==> config.mk <==
export PLATFORM = ihp-sg13g2
export DESIGN_NAME = serial_add_sub_ctrl
export DESIGN_NICKNAME = d
export VERILOG_FILES = /design/src/rtl/serial_add_sub_ctrl.sv
export SDC_FILE = /design/constraint.sdc
export NUM_CORES = 1
export LEC_CHECK = 0
export BUFFER_PORTS_ARGS = -buffer_cell sg13g2_buf_4
export CAP_MARGIN = 40
export CORE_MARGIN = 20
export CORE_UTILIZATION = 45
export CTS_CLUSTER_SIZE = 7
export DETAILED_ROUTE_END_ITERATION = 8
export PLACE_DENSITY = 0.77
export SYNTH_ARGS = -nofsm -noshare
export SYNTH_HDL_FRONTEND = slang
export SYNTH_SLANG_ARGS = --single-unit
==> constraint.sdc <==
create_clock -name clk -period 0.9 [get_ports clk]
set_input_delay 0.225 -clock clk [delete_from_list [all_inputs] [get_ports clk]]
set_output_delay 0.225 -clock clk [all_outputs]
set_load 0.02 [all_outputs]
==> src/rtl/serial_add_sub_ctrl.sv <==
`default_nettype none
// ============================================================================
//  Module   : serial_add_sub_ctrl
//  Purpose  : Bit-serial adder/subtractor. One operation computes a+b or a-b
//             one bit per clock, LSB first, through a single 1-bit full adder.
//             Subtraction is done as a + ~b + 1 (carry register preset to 1).
//  Ports    : clk        - sole clock, rising edge
//             rst_n      - asynchronous active-low reset
//             start      - begin an operation (honoured only in IDLE)
//             sub        - 0: a+b, 1: a-b (sampled with start)
//             a, b       - WIDTH-bit operands (sampled with start)
//             busy       - high while bits are being computed (RUN)
//             done       - one-cycle pulse when result is updated (DONE)
//             result     - last completed sum/difference
//             carry_out  - final carry of last operation (sub: 1 = no borrow)
//             overflow   - signed overflow of last operation
//  Revision : 1.0 - initial release
// ============================================================================
module serial_add_sub_ctrl #(
    parameter int WIDTH = 8
) (
    input  logic             clk,
    input  logic             rst_n,
    input  logic             start,
    input  logic             sub,
    input  logic [WIDTH-1:0] a,
    input  logic [WIDTH-1:0] b,
    output logic             busy,
    output logic             done,
    output logic [WIDTH-1:0] result,
    output logic             carry_out,
    output logic             overflow
);

    localparam int                c_cnt_w = (WIDTH > 1) ? $clog2(WIDTH) : 1;
    localparam logic [c_cnt_w-1:0] c_last = c_cnt_w'(WIDTH - 1);

    typedef enum logic [1:0] {
        S_IDLE = 2'd0,
        S_RUN  = 2'd1,
        S_DONE = 2'd2
    } state_t;

    state_t               r_state;
    state_t               w_next_state;

    logic [WIDTH-1:0]     r_a;
    logic [WIDTH-1:0]     r_b;
    // Holds the WIDTH-1 lower sum bits; the top bit is taken straight from
    // the adder on the final edge, so no extra register stage is needed.
    logic [WIDTH-2:0]     r_sum;
    logic                 r_carry;
    logic [c_cnt_w-1:0]   r_cnt;

    logic                 w_sum;
    logic                 w_cout;
    logic                 w_last;
    logic [WIDTH-1:0]     w_sum_full;

    // Single full adder on the operand LSBs
    assign w_sum      = r_a[0] ^ r_b[0] ^ r_carry;
    assign w_cout     = (r_a[0] & r_b[0]) | (r_a[0] & r_carry) | (r_b[0] & r_carry);
    assign w_last     = (r_state == S_RUN) && (r_cnt == c_last);
    assign w_sum_full = {w_sum, r_sum};

    // ------------------------------------------------------------------
    // FSM state register
    // ------------------------------------------------------------------
    always_ff @(posedge clk or negedge rst_n) begin
        if (!rst_n) begin
            r_state <= S_IDLE;
        end else begin
            r_state <= w_next_state;
        end
    end

    // ------------------------------------------------------------------
    // FSM next-state and outputs
    // ------------------------------------------------------------------
    always_comb begin
        w_next_state = r_state;
        busy         = 1'b0;
        done         = 1'b0;
        case (r_state)
            S_IDLE: begin
                if (start) begin
                    w_next_state = S_RUN;
                end
            end
            S_RUN: begin
                busy = 1'b1;
                if (w_last) begin
                    w_next_state = S_DONE;
                end
            end
            S_DONE: begin
                done         = 1'b1;
                w_next_state = S_IDLE;
            end
            default: begin
                w_next_state = S_IDLE;
            end
        endcase
    end

    // ------------------------------------------------------------------
    // Datapath
    // ------------------------------------------------------------------
    always_ff @(posedge clk or negedge rst_n) begin
        if (!rst_n) begin
            r_a       <= '0;
            r_b       <= '0;
            r_sum     <= '0;
            r_carry   <= 1'b0;
            r_cnt     <= '0;
            result    <= '0;
            carry_out <= 1'b0;
            overflow  <= 1'b0;
        end else begin
            case (r_state)
                S_IDLE: begin
                    if (start) begin
                        r_a     <= a;
                        r_b     <= b ^ {WIDTH{sub}};
                        r_carry <= sub;
                        r_cnt   <= '0;
                    end
                end
                S_RUN: begin
                    r_a     <= r_a >> 1;
                    r_b     <= r_b >> 1;
                    r_sum   <= w_sum_full[WIDTH-1:1];
                    r_carry <= w_cout;
                    // Counter saturates at the last bit so it never wraps.
                    if (r_cnt != c_last) begin
                        r_cnt <= r_cnt + 1'b1;
                    end
                    if (w_last) begin
                        result    <= w_sum_full;
                        carry_out <= w_cout;
                        // r_carry is the carry into the MSB at this point
                        overflow  <= r_carry ^ w_cout;
                    end
                end
                default: begin
                end
            endcase
        end
    end

endmodule
`default_nettype wire

# After elaboration in Yosys (flattened, before gate mapping)
# Index checks and enable logic that the tools add are counted.
# totals
regBits,39
latchBits,0
ram_bits,0
romBits,0
elab_cells,47
mem_count,0
# op_classes
addsub,1
n_mul,0
n_div,0
n_lt_le_gt_ge,0
eq_ne,7
shift,0
n_mux,14
bitwise_logic,9
reduce_logical,7
# ops
operator,n
8-bit case mux with 2 select lines,2
8-bit two-way mux,2
8-bit bitwise XOR,1
3-bit two-way mux,2
3-bit case mux with 2 select lines,1
2-bit AND reduction,3
2-bit two-way mux,2
"2-bit inequality test, second input constant",2
2-bit case mux with 2 select lines,1
"3-bit by 1-bit adder with 3-bit output, second input constant",1
1-bit bitwise AND,3
"3-bit equality test, second input constant",1
1-bit two-way mux,3
"3-bit inequality test, second input constant",1
3-bit AND reduction,1
1-bit bitwise XOR,3
"2-bit by 1-bit equality test with 1-bit output, second input constant",1
"2-bit equality test, second input constant",1
2-bit logical NOT,1
"2-bit by 1-bit inequality test with 1-bit output, second input constant",1
1-bit OR,2
1-bit case mux with 2 select lines,1
2-bit nonzero test,1
1-bit logical AND,1

# Depth between registers and ports, before layout
# Gate-level depths: netlist of the first run.
# depth
ltp_word,4
depth_mapped,6
depth_no_buf,4

# Worst setup path after synthesis of the first run
# No wires, ideal clock.
# synth_timing
path_kind,register to register
start,register r_state[1]
end,register carry_out
setup_time_ns,0.122
arrival_ns,0.868
t_required_ns,0.778
setup_slack_ns,-0.090
path_stages_with_launch,7
path_cell_list,dfrbpq_1 > buf_8 > nand2b_2 > buf_8 > nor3_2 > buf_8 > mux2_1
# synth_between
elab_chain_cells,3
# synth_rtl
item,line,rtl
"start, declared",44,state_t r_state;
"start signal, assigned",73,r_state <= w_next_state;
2-bit by 1-bit equality test with 1-bit output (*),"63, 120",
1-bit logical AND,63,assign w_last = (r_state == S_RUN) && (r_cnt == c_last);
2-bit AND reduction (no line) (*),--,
"end signal, assigned",140,carry_out <= w_cout;
"end, declared",31,"output logic carry_out,"
# Every way passes the cells marked *; elsewhere a longest branch is shown, timed or not.
# A chain may end at the register's enable or synchronous reset.

# Worst setup path in the final report of the first run
# layout_timing
start,register r_state[0]
end,output done
# layout_between
elab_chain_cells,2
# layout_rtl
item,line,rtl
2-bit equality test,84,case (r_state)
1-bit two-way mux,84,
"end, declared",29,"output logic done,"
# Every way passes these cells.

==> results of run 1 <==
## metal layers
metal	global-route usage	up-vias	share of wire
Metal2	0.124	589	0.52
Metal3	0.0822	24	0.47
Metal4	0.000898	0	0.011
Metal5	0	-	0
Metal1	-	748	-
## repair_timing
item                                    CTS  global route
setup buffers                             2             4
gates resized for setup                  15             8
endpoints found under the setup margin    2            29
pin swaps                                 1             2
## state kept, by name, summed over array words and instances (netlist names)
register,count
carry_out,1
overflow,1
result,8
r_state,2
r_b,8
r_sum,7
r_carry,1
r_a,8
r_cnt,3
## stage by stage
step | util | TNS, ns | cells | worst slack (ns) | total power, uW
final | 0.604 | -0.301 | 228 | -0.0454 | 7100
after floorplan | - | -0.569 | 166 | -0.0711 | 5270
after CTS | 0.593 | -0.197 | 224 | -0.0688 | 7000
after global placement | 0.553 | 0 | 212 | 0.0564 | 5930
after detailed placement | 0.553 | 0 | 212 | 0.0254 | 6010
after global routing | 0.604 | -1.41 | 228 | -0.0940 | 7470
## area by class of cell
class / count / share of cell area
sequential: 39 / 0.446
multi-input combinational: 110 / 0.297
timing repair buffer: 64 / 0.218
clock buffer: 9 / 0.0304
inverter: 5 / 0.00760
clock inverter: 1 / 0.00127
## power by group
| part | internal (uW) | switching, uW |
|---|---|---|
| registers | 3470 | 324 |
| clock network | 369 | 368 |
| logic | 1490 | 1080 |
| total | 5330 | 1770 |
## worst max-delay path, cell delays in order, from the launching register on
cell	delay [ns]
dfrbpq_2	0.20
buf_8	0.08
buf_16	0.07
nor2_2	0.06
buf_8	0.08
## cells in the final DEF, fill, tap and decap left out, drive strengths merged
cell    count
a21oi       4
and2        1
xor2        8
o21ai      33
nor2b       9
inv         6
dfrbpq     39
xnor2       2
nor3        1
nand3b      1
a221oi      1
buf        73
a21o        3
nand2       4
nor2        4
or2         2
nand2b      3
mux2       17
a22oi      16
nor4        1
## kinds of logic after synthesis
| kind of cell | share of synthesized area |
|---|---|
| compound gates | 0.169 |
| flops | 0.574 |
| simple gates | 0.0719 |
| xor+xnor | 0.0436 |
| mux | 0.0927 |
| buf+inv | 0.0491 |
## worst paths after layout
kind,from,to,cells past startpoint
min in group clk,a[7],r_a[7],3
worst min register to register,r_a[2],r_a[2],2
worst min-delay path,rst_n,r_b[7],1
worst max-delay path,r_state[0],done,4
max in group asynchronous,rst_n,result[3],3
worst max register to register,r_state[1],result[0],4
==> flow_metrics.py, run 1 <==
metrics = {
    "clocking": {
        "cts_tree": "built",
        "htreeDepth": 3,
        "cts.clk_slew.worst_paths_ns": 0.04,
        "clk_latency_ns": 0.23,
        "cts.sinks": 39,
        "hold_buffers": 0,
        "cts_buffers": 9,
        "clk_path_buf_depth": 2,
        "ctsRootBufferMaster": "buf_4",
    },
    "logic_synthesis": {
        "synth.yosys.seq_area_share": 0.574,
        "synth_common_cells": "dfrbpq_1, o21ai_1, mux2_1, a22oi_1",
        "synthesis.instances": 166,
        "ys.warnings.count": 1,
        "yosysTopAreaCell": "dfrbpq_1",
        "synth.area.top_cells": "dfrbpq_1, mux2_1, o21ai_1",
        "syn-cell-area_mm2": 0.00333,
        "synth_top_area_share": 0.574,
        "synth_most_common_cell": "dfrbpq_1",
        "syn_avg_cell_area_um2": 20.1,
        "yosys_register_bits": 39,
        "syn_nets": 186,
        "ys.flop_type": "dfrbpq_1",
        "synth.distinct_cells": 22,
    },
    "setup_path": {
        "end_kind": "output port",
        "required_ns": 0.67,
        "critPathKind": "reg2out",
        "critPathMaxFanout": 2,
        "worstPathArrival_ns": 0.72,
        "reg2reg_setup_slack_ns": -0.05,
        "worstSetupStartpointType": "flop",
    },
    "sta": {
        "finClkSkew_ns": 0.00540,
        "layout_setup_ws_ns": -0.0454,
        "rsz0062_at_grt": "true",
        "period_share": 1.05,
        "hold_viol": 0,
        "drv_fanout": 0,
        "relSlewSlack": 0.927,
        "slew_viol_final": 0,
        "setup_violations": 12,
        "whs_ns": 0.212,
        "fmax_mhz": 1060,
        "fin_crit_ns": 0.945,
        "worst_pin_slew_ns": 0.183,
    },
    "drt": {
        "routed-wl-metal4_um": 62,
        "post_drt_wl_per_cell_um": 24.1,
        "wl_metal3_mm": 2.56,
        "vias_per_cell": 5.97,
        "vias": 1361,
        "wl_metal2_mm": 2.87,
        "wl_mm": 5.49,
        "first_iter_violations": 56,
        "first_pass_iters": 4,
        "drc": 0,
        "ant_nets": 0,
    },
    "floorplanning": {
        "dieWidth_um": 126,
        "die_h_um": 126,
        "dieArea_mm2": 0.0159,
        "start_util": 0.469,
        "taps": 0,
        "rows": 22,
        "io_pins": 32,
        "core_mm2": 0.00711,
    },
    "final_layout": {
        "num-fill-cells": 357,
        "design_area_mm2": 0.00429,
        "nets": 249,
        "drive_above_1_share": 0.298,
        "syn2layout_area_growth_pct": 29.0,
        "regArea_mm2": 0.00191,
        "multi_input_area_mm2": 0.00128,
        "antenna_cells": 0,
    },
    "placed_design": {
        "gp_congestion": 0.507,
        "port_buffers": 31,
        "place_hpwl_mm": 4.10,
        "place_area_mm2": 0.00393,
    },
    "pwr": {
        "vdd_drop_max_uv": 10400,
        "powerDensity_mw_per_mm2": 1650,
        "p_leak_uw": 0.211,
    },
    "global_routing": {
        "grt_max_degree": 9,
        "grt_pass1_vias": 1422,
        "antenna_found_initial": 0,
        "grt_use_total": 0.0505,
        "grt_pass1_wl_mm": 8.71,
        "overflow": 0,
    },
    "min_path": {
        "hold_class": "in2async",
    },
    "outcome": {
        "outcome": "finished, violations left",
        "violations": "setup timing",
    },
    "job": {
        "drv_cap": 0,
    },
}
Power figures use the tool's default switching activity.
==> inputs of run 2 (changes only) <==
--- a/config.mk
+++ b/config.mk
@@ -7,6 +7,7 @@
 export LEC_CHECK = 0
 export BUFFER_PORTS_ARGS = -buffer_cell sg13g2_buf_4
 export CAP_MARGIN = 40
+export CORE_ASPECT_RATIO = 0.9
 export CORE_MARGIN = 20
 export CORE_UTILIZATION = 45
 export CTS_CLUSTER_SIZE = 7
==> run 2 against run 1 <==
  * The run still ends with setup timing unresolved
  * Critical path depth unchanged
  * Clock-buffer cell count unchanged
  * Fmax increased by 3.0%
  * First-iteration DRC count increased by 77%
  * Utilization increased by 0.59 points
  * Clock skew about the same
  * Combinational power decreased by 5%
  * Register-to-register slack improved by 0.03 ns
  * Power decreased by 1.4%
  * Worst hold slack got worse by 0.0064 ns
  * Critical path type is now reg2reg
  * Critical endpoint is now carry_out
==> flow_metrics.py, run 2 (same netlist as run 1, synthesis figures left out) <==
metrics = {
    "clocking": {
        "clk_latency_ns": 0.22,
        "cts.clk_slew.worst_paths_ns": 0.04,
        "hold_buffers": 0,
        "clk_path_buf_depth": 2,
        "ctsRootBufferMaster": "buf_4",
        "cts_tree": "built",
        "htreeDepth": 3,
        "cts_buffers": 9,
        "cts.sinks": 39,
    },
    "sta": {
        "setup_violations": 10,
        "hold_viol": 0,
        "drv_fanout": 0,
        "finClkSkew_ns": 0.00547,
        "fmax_mhz": 1090,
        "slew_viol_final": 0,
        "layout_setup_ws_ns": -0.0178,
        "fin_crit_ns": 0.918,
        "relSlewSlack": 0.931,
        "period_share": 1.02,
        "whs_ns": 0.206,
        "rsz0062_at_grt": "true",
        "worst_pin_slew_ns": 0.174,
    },
    "pwr": {
        "switching_share": 0.259,
        "seq_power_share": 0.544,
        "pwr-share-comb": 0.350,
        "p_leak_uw": 0.199,
        "clkPwrFrac": 0.106,
        "powerDensity_mw_per_mm2": 1680,
        "vdd_drop_max_uv": 19600,
        "p_int_uw": 5190,
        "p_sw_uw": 1810,
        "p_total_uw": 7000,
    },
    "floorplanning": {
        "io_pins": 32,
        "rows": 20,
        "start_util": 0.488,
        "taps": 0,
        "dieArea_mm2": 0.0159,
        "core_mm2": 0.00682,
        "dieWidth_um": 131,
        "die_h_um": 122,
    },
    "drt": {
        "wl_mm": 6.00,
        "vias_per_cell": 6.27,
        "first_iter_violations": 99,
        "first_pass_iters": 4,
        "post_drt_wl_per_cell_um": 26.0,
        "top_layer_used": "Metal4",
        "ant_nets": 0,
        "routed-wl-metal4_um": 213,
        "drc": 0,
        "wl_metal2_mm": 3.43,
        "wl_metal3_mm": 2.36,
        "vias": 1448,
    },
    "global_routing": {
        "antenna_found_initial": 0,
        "grt_pass1_wl_mm": 9.57,
        "grt_max_degree": 9,
        "grt_use_total": 0.0546,
        "grt_pass1_vias": 1485,
        "overflow": 0,
    },
    "setup_path": {
        "worstPathArrival_ns": 1.02,
        "reg2reg_setup_slack_ns": -0.02,
        "timing.rr.end": "carry_out",
        "critPathMaxFanout": 3,
        "critPathKind": "reg2reg",
        "required_ns": 1.00,
        "end_kind": "flop",
        "timing.rr.start": "r_state[1]",
        "rr_worst_depth": 4,
        "worstSetupStartpointType": "flop",
    },
    "final_layout": {
        "layout_commonest_cell": "buf_4",
        "syn2layout_area_growth_pct": 25.1,
        "nets": 252,
        "top_regs": "r_a (8), r_b (8), result (8)",
        "drive_above_1_share": 0.286,
        "num-fill-cells": 334,
        "layout_common_cells": "buf_4, dfrbpq_1, o21ai_1, buf_1, mux2_1",
        "antenna_cells": 0,
    },
    "placed_design": {
        "place_hpwl_mm": 4.61,
        "gp_congestion": 0.501,
        "pre_cts_ws_ns": 0.00218,
        "port_buffers": 31,
    },
    "outcome": {
        "violations": "setup timing",
        "outcome": "finished, violations left",
    },
    "job": {
        "drv_cap": 0,
    },
    "min_path": {
        "hold_class": "in2async",
    },
}
## run 2: metrics by stage
step	area [um^2]	instances	utilization	TNS (ns)
after detailed placement	3890	213	0.570	0
after global placement	3890	213	0.570	0
after CTS	4120	227	0.603	-0.0693
after global routing	4160	231	0.610	-0.528
after floorplan	3330	166	-	-0.569
final	4160	231	0.610	-0.0820
## run 2: critical path, cell delays in order, from the launching register on
cell,delay (ns)
dfrbpq_2,0.20
nand2b_2,0.14
nor3_2,0.16
buf_2,0.14
mux2_1,0.16
## run 2: area by class of cell
class	count	area [um^2]	area share
multi-input cells	110	1270	0.304
clock inverters	1	5.44	0.00131
clock buffers	9	131	0.0314
inverters	5	38.1	0.00915
repair buffers	67	809	0.194
flip-flops and latches	39	1910	0.460
## run 2: how the worst max path moves through the flow
stage               startpoint        end  slack [ns]  cells after the start
floorplan           r_state[1]  carry_out       -0.07                      6
global placement    r_state[0]     r_b[5]        0.03                      5
detailed placement  r_state[0]     r_b[1]       0.002                      5
CTS                 r_state[1]       busy       -0.02                      3
global route        r_state[1]   overflow       -0.06                      4
finish              r_state[1]  carry_out       -0.02                      4
## run 2: routing by layer
layer,vias to the layer above,GRT usage
Metal1,748,-
Metal2,660,0.157
Metal3,40,0.0728
Metal4,0,0.00217
Metal5,-,0
## run 2: timing repair
action / 4_1_cts / 5_1_grt
pin swaps: 1 / 2
gates resized for setup: 13 / 8
hold endpoints to repair: 0 / 0
setup buffers: 5 / 4
setup endpoints to repair: 16 / 34
## run 2: power groups by stage
stage	logic (uW)	registers (uW)	clock network, uW
finish	2450	3810	743
global route	2660	3870	827
CTS	2370	3820	765
detailed placement	2200	3830	0
global placement	2120	3790	0
floorplan	1420	3840	0
